## src/rtl/custom_fifo_pkg.sv

```systemverilog
// Shared definitions for the sample/frame packing blocks (gatherer and fifo).
// Latency: n/a (types and constants only).
// Backpressure: n/a.
// Optional feature macro used by the gatherer: CUSTOM_GATHER_LAST_EN.
package custom_fifo_pkg;

  // Default sample width and samples per frame, shared with custom_fifo_valid_ready.
  localparam int unsigned DEF_WIDTH = 8;
  localparam int unsigned DEF_DEPTH = 4;

  // Fill counter width for the default frame depth.
  localparam int unsigned cnt_w = $clog2(DEF_DEPTH);

  // One full frame at the default geometry; slot 0 holds the first sample.
  typedef logic [DEF_DEPTH-1:0][DEF_WIDTH-1:0] frame_t;

endpackage

```

## src/rtl/custom_frame_reg.sv

```systemverilog
// DEPTH x WIDTH valid/ready holding register for completed frames.
// Latency: a frame loaded on an edge is visible the following cycle.
// Backpressure: holds data/valid while valid && !down_ready; load may coincide with a drain.
// Ports: clk/arstn (sync active-low), load + load_data from the fill logic,
//        down_ready from downstream, down_valid/data_o to downstream.
module custom_frame_reg
  import custom_fifo_pkg::*;
#(
  parameter int unsigned WIDTH = DEF_WIDTH,
  parameter int unsigned DEPTH = DEF_DEPTH
) (
  input  logic                        clk,
  input  logic                        arstn,
  input  logic                        load,
  input  logic [DEPTH-1:0][WIDTH-1:0] load_data,
  input  logic                        down_ready,
  output logic                        down_valid,
  output logic [DEPTH-1:0][WIDTH-1:0] data_o
);

  // The fill logic only asserts load when the register is empty or draining,
  // so a load always wins and a held frame is never overwritten.
  always_ff @(posedge clk) begin
    if (!arstn) begin
      down_valid <= 1'b0;
      data_o     <= '0;
    end else if (load) begin
      down_valid <= 1'b1;
      data_o     <= load_data;
    end else if (down_ready) begin
      down_valid <= 1'b0;
    end
  end

endmodule

```

## src/rtl/custom_gather_valid_ready.sv

```systemverilog
// Serial-to-parallel gatherer: packs DEPTH WIDTH-bit samples into one frame.
// Latency: down_valid rises on the edge accepting the last sample of a frame.
// Backpressure: up_ready drops only when the last slot is pending and the held frame is not draining.
// Ports: clk/arstn (sync active-low); up_valid/up_ready/up_data sample input;
//        down_valid/down_ready/data_o frame output (data_o[0] = first sample).
// Optional: CUSTOM_GATHER_LAST_EN adds up_last to close a short frame (upper slots zero).
module custom_gather_valid_ready
  import custom_fifo_pkg::*;
#(
  parameter int unsigned WIDTH = DEF_WIDTH,
  parameter int unsigned DEPTH = DEF_DEPTH
) (
  input  logic                        clk,
  input  logic                        arstn,
  input  logic                        up_valid,
  output logic                        up_ready,
  input  logic [WIDTH-1:0]            up_data,
`ifdef CUSTOM_GATHER_LAST_EN
  input  logic                        up_last,
`endif
  output logic                        down_valid,
  input  logic                        down_ready,
  output logic [DEPTH-1:0][WIDTH-1:0] data_o
);

  localparam int unsigned CW = $clog2(DEPTH);

  logic [WIDTH-1:0]            col_q [DEPTH];
  logic [CW-1:0]               cnt_q;
  logic                        last_slot;
  logic                        closing;
  logic                        accept;
  logic                        frame_done;
  logic [DEPTH-1:0][WIDTH-1:0] new_frame;

  assign last_slot = (cnt_q == CW'(DEPTH - 1));

  // "closing" means the current handshake, if it happens, completes a frame.
`ifdef CUSTOM_GATHER_LAST_EN
  assign closing = last_slot || (up_valid && up_last);
`else
  assign closing = last_slot;
`endif

  // Combinational from down_ready so a draining frame frees the slot in the same cycle.
  assign up_ready   = !closing || !down_valid || down_ready;
  assign accept     = up_valid && up_ready;
  assign frame_done = accept && closing;

  // Frame built from the collected slots plus the incoming sample; slots above
  // the incoming one are zero (only reachable on an early close).
  always_comb begin
    new_frame = '0;
    for (int i = 0; i < DEPTH; i++) begin
      if (CW'(i) < cnt_q) begin
        new_frame[i] = col_q[i];
      end else if (CW'(i) == cnt_q) begin
        new_frame[i] = up_data;
      end
    end
  end

  // Collect storage needs no reset: slots are always written before they are read.
  always_ff @(posedge clk) begin
    if (accept) begin
      col_q[cnt_q] <= up_data;
    end
  end

  always_ff @(posedge clk) begin
    if (!arstn) begin
      cnt_q <= '0;
    end else if (frame_done) begin
      cnt_q <= '0;
    end else if (accept) begin
      cnt_q <= cnt_q + CW'(1);
    end
  end

  custom_frame_reg #(
    .WIDTH (WIDTH),
    .DEPTH (DEPTH)
  ) u_frame_reg (
    .clk        (clk),
    .arstn      (arstn),
    .load       (frame_done),
    .load_data  (new_frame),
    .down_ready (down_ready),
    .down_valid (down_valid),
    .data_o     (data_o)
  );

endmodule
```

## config.mk

```make
export PLATFORM = asap7
export DESIGN_NAME = custom_gather_valid_ready
export DESIGN_NICKNAME = d
export VERILOG_FILES = /design/src/rtl/custom_fifo_pkg.sv /design/src/rtl/custom_frame_reg.sv /design/src/rtl/custom_gather_valid_ready.sv
export SDC_FILE = /design/constraint.sdc
export NUM_CORES = 1
export LEC_CHECK = 0
export ABC_CLOCK_PERIOD_IN_PS = 850
export BUFFER_PORTS_ARGS = -buffer_cell BUFx4_ASAP7_75t_R
export CORE_MARGIN = 1
export CORE_UTILIZATION = 35
export CORNER = WC
export DETAILED_ROUTE_END_ITERATION = 8
export GPL_ROUTABILITY_DRIVEN = 0
export GPL_TIMING_DRIVEN = 0
export REMOVE_ABC_BUFFERS = 1
export SYNTH_ARGS = -nofsm -noshare
export SYNTH_HDL_FRONTEND = slang
export SYNTH_SLANG_ARGS = --single-unit
```

## constraint.sdc

```tcl
# times in ps, capacitances in fF
create_clock -name clk -period 850 [get_ports clk]
set_input_delay 85 -clock clk [delete_from_list [all_inputs] [get_ports clk]]
set_output_delay 85 -clock clk [all_outputs]
set_load 2 [all_outputs]
```

==> results of run 1 <==
==> metrics by stage <==
| stage | area [sq um] | instances | hold slack [ps] |
|---|---|---|---|
| CTS | 39.7 | 364 | 29.9 |
| global placement | 37.9 | 346 | 111 |
| floorplan | 31.1 | 227 | 87.9 |
| finish | 39.7 | 364 | 34.1 |
| detailed placement | 38.4 | 348 | 110 |
| global route | 39.7 | 364 | 23.4 |
==> per-layer routing <==
metal / share of wire / track usage
M2: 0.43 / 0.101
M3: 0.44 / 0.0833
M4: 0.079 / 0.0286
M5: 0.041 / 0.0182
M6: 0 / 0
M7: 0 / 0
==> cells in the final DEF, fill, tap and decap left out, types with 2 or more instances in the layout <==
cell type,n
AND3x1,18
AO21x1,25
BUFx2,12
BUFx4,45
BUFx4f,3
DFFHQNx1,59
INVx1,37
NAND2x1,24
NOR2x1,25
OA211x2,26
OR2x2,8
OR4x1,2
==> layout make-up <==
cell class,instances,area [sq um]
timing repair buffer,47,5.09
tap,74,2.16
clock inverter,1,0.0729
inverter,37,1.62
clock buffer,15,1.22
fill,526,62.3
sequential,59,17.2
multi-input combinational,131,12.3
==> power by group <==
part	internal, mW	leakage, nW	switching (mW)
Clock	0.0163	18.0	0.0224
Combinational	0.0103	382	0.00741
Sequential	0.0770	162	0.00587
Total	0.104	562	0.0357
==> kinds of logic after synthesis <==
group           count (synthesis)
compound gates                 52
buf+inv                        80
flops                          59
simple gates                   79
==> worst paths after layout <==
check | slack, ps | to | startpoint | depth (start not counted)
worst min register to register | 110 | col_q[0][0] | col_q[0][0] | 2
worst max register to register | 417 | u_frame_reg.data_o[24] | cnt_q[0] | 5
worst max-delay path | 417 | u_frame_reg.data_o[24] | cnt_q[0] | 5
worst min-delay path | 34 | col_q[0][1] | up_data[1] | 2
==> registers in the layout (all words and copies together), names as in the netlist <==
signal,count
cnt_q,2
col_q,24
u_frame_reg.data_o,32
u_frame_reg.down_valid,1
==> flow_summary.json, run 1 <==
{
  "synth.top_cells.by_area": "DFFHQNx1 47%, BUFx6f 9.5%, OA211x2 8.2%",
  "firstDrtPassIters": 2,
  "die_area_sq_um": 150,
  "ant_nets": 0,
  "critPathMaxFanout": 20,
  "synth_compound_area_frac": 0.145,
  "worst_setup_path_start_kind": "register",
  "clock_sinks": 59,
  "yosys_register_bits": 59,
  "worstMarginPinSlew_ps": 242,
  "grt_util_all_layers": 0.0466,
  "worstPathRequired_ps": 920,
  "cts_buffer_depth": 2,
  "cp-end-kind": "register",
  "timing_hold_violations_final": 0,
  "globalRouteOverflowTotal": 0,
  "skew_ps": 8.56,
  "final_util": 0.389,
  "synth-seq-area-share": 0.468,
  "antennaDiodeCount": 0,
  "grt_pass1_vias": 1953,
  "wl_m3_um": 241,
  "yosysTopAreaCell": "DFFHQNx1",
  "rows": 37,
  "wirelength_m2_um": 235,
  "synth-xor-area-share": 0,
  "p_leak_nw": 562,
  "clkTransAtPathRegs_ps": 47,
  "drive_gt1_frac": 0.341,
  "finalSetupTns_ps": 0,
  "avgSynthCellArea_sq_um": 0.136,
  "fmax_mhz": 2310,
  "p_per_area_nw_per_um2": 3530,
  "yosysWarnings": 1,
  "synth-simple-area-share": 0.189,
  "crit_type": "reg -> reg",
  "power_mw": 0.140,
  "port_buffers": 45,
  "slowest_delay_ps": 110,
  "synth_most_common_cell": "DFFHQNx1",
  "synth_area_sq_um": 36.8,
  "start_util": 0.361,
  "cp_top_family": "simple AND/OR/NAND/NOR gates",
  "slew_headroom": 0.245,
  "drcViolationCount": 0,
  "vias": 2047,
  "yosys.area_share.adder": 0,
  "path_cells": "OR4x1 -> AND4x2 -> BUFx12 -> AND3x1 -> OR2x2",
  "worst-path-buf-inv": 1,
  "drt_iter0_markers": 31,
  "grt_pass1_wl_um": 868,
  "rsz0062_at_grt": "false",
  "final_nets": 297,
  "pre_cts_ws_ps": 417,
  "ctsResizeCount": 0,
  "holdCritPathClass": "in -> reg",
  "core_area_sq_um": 102,
  "status": "finished, final reports clean",
  "tritoncts": "done",
  "period_needed_ps": 433,
  "finalSetupViolCount": 0,
  "dr_wl_m4_um": 43,
  "slew_viol_final": 0,
  "critPathSlowestCell": "DFFHQNx1",
  "dp_hpwl_um": 359,
  "synth_top_area_frac": 0.468,
  "grt_max_degree": 43,
  "syn2layout_area_growth_pct": 7.77,
  "hold_buffers": 0,
  "die_h_um": 12.3,
  "synth_comb_area_leader": "buffers and inverters",
  "period_share": 0.510,
  "async_flop_share": 0,
  "max-vdd-ir-drop_mv": 1.04,
  "wl_per_cell_um": 1.49,
  "netlist_instances": 270,
  "layout_setup_ws_ps": 417,
  "cap_violations": 0,
  "routed_wl_um": 542,
  "dieWidth_um": 12.3,
  "ys.flop_type": "DFFHQNx1",
  "ios": 46,
  "vias_per_cell": 5.62,
  "cp_data_arrival_time_ps": 503,
  "root_buffer": "BUFx2",
  "cts_buffers": 9,
  "cts_setup_buffers": 0,
  "clock_latency_ps": 91,
  "synth.distinct_cells": 16,
  "cts_max_level": 3,
  "synth_common_cells": "59 x DFFHQNx1, 37 x INVx1, 26 x OA211x2, 25 x AO21x1, 25 x NOR2x1"
}
(Power assumes the default switching activity.)
==> run 2: changes to the inputs <==
Settings changed: ABC_CLOCK_PERIOD_IN_PS 850 to 415.
Clock period 850 ps to 415 ps, I/O delays scaled along.
==> run 2 against run 1 <==
Net effect: register-to-register slack worse by 390 ps; combinational power up 110%; cell area up 2.2%; critical path type unchanged; wire length up 1.5%; count of clock-buffer cells in the layout unchanged; core utilization up 0.86 points; largest cell class unchanged; global-route usage up 0.070 points; maximum frequency up 12%; non-clock buffer count up 12; sequential power up 100%; first-iteration DRC count up 3.2%; clock power up 110%.
==> flow_summary.json, run 2 (synthesized netlist as in run 1, its figures left out) <==
{
  "status": "finished, final reports clean",
  "wl_per_cell_um": 1.46,
  "grt_pass1_wl_um": 885,
  "p_leak_nw": 575,
  "top_regs": "u_frame_reg.data_o x32, col_q x24, cnt_q x2",
  "wirelength_m2_um": 238,
  "grt_pass1_vias": 2005,
  "skew_ps": 8.74,
  "rsz0062_at_grt": "false",
  "hold_slack_ps": 16.1,
  "grt_max_degree": 43,
  "final_cell_mix": "59 x DFFHQNx1, 45 x BUFx4, 37 x INVx1, 26 x OA211x2",
  "drt_iter0_markers": 32,
  "globalRouteOverflowTotal": 0,
  "slowest_delay_ps": 140,
  "drcViolationCount": 0,
  "firstDrtPassIters": 4,
  "max-vdd-ir-drop_mv": 2.01,
  "worstMarginPinSlew_ps": 237,
  "wl_m3_um": 249,
  "regMostFlops": "u_frame_reg.data_o",
  "clock_sinks": 59,
  "crit_type": "reg -> reg",
  "dr_wl_m4_um": 39,
  "worst_setup_path_start_kind": "register",
  "vias_per_cell": 5.57,
  "grt_util_all_layers": 0.0474,
  "vias": 2094,
  "cap_violations": 0,
  "period_share": 0.931,
  "critPathMaxFanout": 16,
  "ctsResizeCount": 0,
  "die_area_sq_um": 150,
  "finalSetupViolCount": 0,
  "power_mw": 0.288,
  "dieWidth_um": 12.3,
  "timing_hold_violations_final": 0,
  "critPathSlowestCell": "AND3x1",
  "die_h_um": 12.3,
  "clkTransAtPathRegs_ps": 47,
  "core_area_sq_um": 102,
  "root_buffer": "BUFx2",
  "drive_gt1_frac": 0.368,
  "worstPathRequired_ps": 501,
  "rows": 37,
  "pre_cts_ws_ps": -7.14,
  "ant_nets": 0,
  "antennaDiodeCount": 0,
  "layout_commonest_cell": "DFFHQNx1",
  "path_cells": "INVx1 -> AND3x1 -> NOR2x1 -> AO21x1",
  "cts_max_level": 3,
  "cts_buffer_depth": 2,
  "highest_layer": "M5",
  "port_buffers": 45,
  "holdCritPathClass": "in -> reg",
  "dp_hpwl_um": 359,
  "period_needed_ps": 386,
  "cp-end-kind": "register",
  "syn2layout_area_growth_pct": 10.1,
  "ios": 46,
  "p_per_area_nw_per_um2": 7090,
  "layout_setup_ws_ps": 28.5,
  "cts_buffers": 9,
  "slew_headroom": 0.258,
  "fmax_mhz": 2590,
  "cp_data_arrival_time_ps": 472,
  "finalSetupTns_ps": 0,
  "clock_latency_ps": 91,
  "routed_wl_um": 550,
  "start_util": 0.361,
  "tritoncts": "done",
  "slew_viol_final": 0,
  "final_util": 0.398,
  "largest_reg_flops": 32,
  "final_nets": 309
}
-- run 2: timing repair --
item / in CTS / in global routing
endpoints found under the setup margin: 11 / 0
hold buffers: 8 / 2
endpoints found under the hold margin: 24 / 2
setup buffers: 2 / 0
-- run 2: path summary, 6_finish.rpt --
path	from	to	slack [ps]	cells past startpoint
max	cnt_q[0]	col_q[1][4]	29	4
min	up_data[1]	col_q[0][1]	16	3
max reg2reg	cnt_q[0]	col_q[1][4]	29	4
min reg2reg	col_q[0][0]	col_q[0][0]	110	2
-- run 2: per-stage QoR --
step                      cells  cell area, sq um
after floorplan             227              31.1
after global routing        376              40.5
after detailed placement    348              38.4
final                       376              40.5
after CTS                   374              40.4
after global placement      346              37.9
-- run 2: area by class of cell --
cell class,instances,area (sq um)
clock buffers,15,1.22
clock inverters,1,0.0729
fillers,533,61.4
inverters,37,1.62
multi-input cells,131,12.3
flip-flops and latches,59,17.2
well taps,74,2.16
repair buffers,59,5.96
-- run 2: worst max-delay path: cells and delay by family, from the launching register on --
family | cells | cell delay, ps
and+or+nand+nor | 2 | 184
DFF | 1 | 111
AOI/OAI and AO/OA | 1 | 40
buffers and inverters | 1 | 41
-- run 2: layer usage --
layer	up-vias	global-route usage
M1	890	-
M2	1087	0.101
M3	84	0.0853
M4	33	0.0291
M5	0	0.0188
M6	0	0
M7	-	0
-- run 2: where the power goes --
part / leakage (nW) / internal, mW / switching, mW
registers: 162 / 0.158 / 0.0121
clock network: 18.0 / 0.0333 / 0.0461
logic: 395 / 0.0222 / 0.0155
total: 575 / 0.213 / 0.0736
==> run 3: changes to the inputs <==
Settings changed: ABC_CLOCK_PERIOD_IN_PS 415 to 320.
Clock period 415 ps to 320 ps, I/O delays scaled along.
==> run 3 against run 2 <==
Net effect: wire length rose by 3.5%; cell area is 4.6% higher; power is 31% higher; critical path depth up 1; non-clock buffer count increased by 17; global-route usage rose by 0.099 points; largest cell class unchanged; the flow now finishes with violations (setup timing); core utilization increased by 1.8 points; first-iteration DRC count up 38%; via count rose by 2.8%.
==> flow_summary.json, run 3 (synthesized netlist as in run 1, its figures left out) <==
{
  "status": "complete, but fails checks",
  "violations": "setup timing",
  "cts_max_level": 3,
  "final_nets": 326,
  "wl_m3_um": 254,
  "drt_iter0_markers": 44,
  "seq_area_sq_um": 17.2,
  "cp-end-kind": "register",
  "grt_max_degree": 43,
  "finalSetupTns_ps": -928,
  "firstDrtPassIters": 4,
  "dp.cells": 348,
  "cap_violations": 0,
  "layout_setup_ws_ps": -40.4,
  "layout_commonest_cell": "DFFHQNx1",
  "cts_buffer_depth": 2,
  "clkTransAtPathRegs_ps": 47,
  "largest_reg_flops": 32,
  "syn2layout_area_growth_pct": 15.3,
  "finalNonFillerCells": 393,
  "root_buffer": "BUFx2",
  "slew_viol_final": 0,
  "slew_headroom": 0.600,
  "p_leak_nw": 624,
  "clock_latency_ps": 91,
  "die_area_sq_um": 150,
  "grt_util_all_layers": 0.0483,
  "dr_wl_m4_um": 43,
  "dp_hpwl_um": 359,
  "start_util": 0.361,
  "n_fill_cell": 529,
  "fmax_mhz": 2770,
  "period_needed_ps": 360,
  "multi_input_area_sq_um": 12.5,
  "globalRouteOverflowTotal": 0,
  "final_cell_mix": "59 x DFFHQNx1, 44 x BUFx4, 36 x INVx1, 34 x BUFx2, 26 x OA211x2",
  "cts_buffers": 9,
  "drive_gt1_frac": 0.417,
  "antennaDiodeCount": 0,
  "max-vdd-ir-drop_mv": 2.76,
  "clock_sinks": 59,
  "ios": 46,
  "timing_hold_violations_final": 0,
  "skew_ps": 8.69,
  "top_regs": "u_frame_reg.data_o x32, col_q x24, cnt_q x2",
  "critPathMaxFanout": 20,
  "regMostFlops": "u_frame_reg.data_o",
  "holdCritPathClass": "in -> reg",
  "period_share": 1.13,
  "dieWidth_um": 12.3,
  "grt_pass1_vias": 2074,
  "rows": 37,
  "wl_per_cell_um": 1.45,
  "ant_nets": 0,
  "drcViolationCount": 0,
  "tritoncts": "done",
  "finalSetupViolCount": 41,
  "wirelength_m2_um": 249,
  "die_h_um": 12.3,
  "rsz0062_at_grt": "true",
  "port_buffers": 45,
  "worstMarginPinSlew_ps": 128,
  "core_area_sq_um": 102,
  "worstPathRequired_ps": 390,
  "routed_wl_um": 569,
  "grt_pass1_wl_um": 906,
  "crit_type": "reg -> reg",
  "cp_data_arrival_time_ps": 430,
  "p_per_area_nw_per_um2": 8860,
  "vias": 2153,
  "vias_per_cell": 5.48,
  "worst_setup_path_start_kind": "register"
}
run 3: worst max-delay path, stage by stage, from the launching register on:
cell,delay [ps]
DFFHQNx1,97
INVx1,36
AND4x2,86
BUFx16f,48
AND3x1,38
OR2x2,28
run 3: path summary, 6_finish.rpt:
kind,from,endpoint,slack (ps),cells after the start
setup reg to reg,cnt_q[0],u_frame_reg.data_o[24],-40,5
setup / recovery,cnt_q[0],u_frame_reg.data_o[24],-40,5
hold reg to reg,col_q[0][6],col_q[0][6],110,2
hold / removal,up_data[3],col_q[1][3],9,3
run 3: area by class of cell:
cell class,instances,share of cell area
clock buffers,15,0.0289
multi-input cells,131,0.294
flip-flops and latches,59,0.406
clock inverters,1,0.00172
inverters,37,0.0385
repair buffers,76,0.181
well taps,74,0.0509
run 3: metal layers:
| metal | vias to the layer above | global-route usage | share of wire |
|---|---|---|---|
| M3 | 98 | 0.0880 | 0.45 |
| M5 | 0 | 0.0188 | 0.039 |
| M6 | 0 | 0 | 0 |
| M1 | 924 | - | - |
| M7 | - | 0 | 0 |
| M4 | 33 | 0.0289 | 0.076 |
| M2 | 1098 | 0.103 | 0.44 |
run 3: repair_timing:
action | CTS | global route
hold buffers | 10 | 5
setup buffers | 12 | 2
endpoints found under the hold margin | 26 | 11
resized for setup | 12 | 3
pin swaps | 3 | 4
setup endpoints to repair | 58 | 53
run 3: power by group:
group | internal (mW) | leakage [nW] | total [mW] | switching (mW)
sequential | 0.205 | 162 | 0.220 | 0.0154
combinational | 0.0309 | 444 | 0.0524 | 0.0211
clock | 0.0432 | 18.0 | 0.103 | 0.0597
total | 0.279 | 624 | 0.376 | 0.0962
run 3: metrics by stage:
| step | area, sq um | setup WS, ps | util | total power [mW] | hold slack (ps) |
|---|---|---|---|---|---|
| after global routing | 42.4 | -53.2 | 0.416 | 0.388 | 0.188 |
| after detailed placement | 38.4 | -102 | 0.376 | 0.275 | 86.3 |
| after CTS | 41.8 | -42.2 | 0.410 | 0.377 | 2.82 |
| after floorplan | 31.1 | -130 | - | 0.263 | 34.9 |
| final | 42.4 | -40.4 | 0.416 | 0.376 | 9.20 |
| after global placement | 37.9 | -160 | 0.371 | 0.275 | 86.4 |
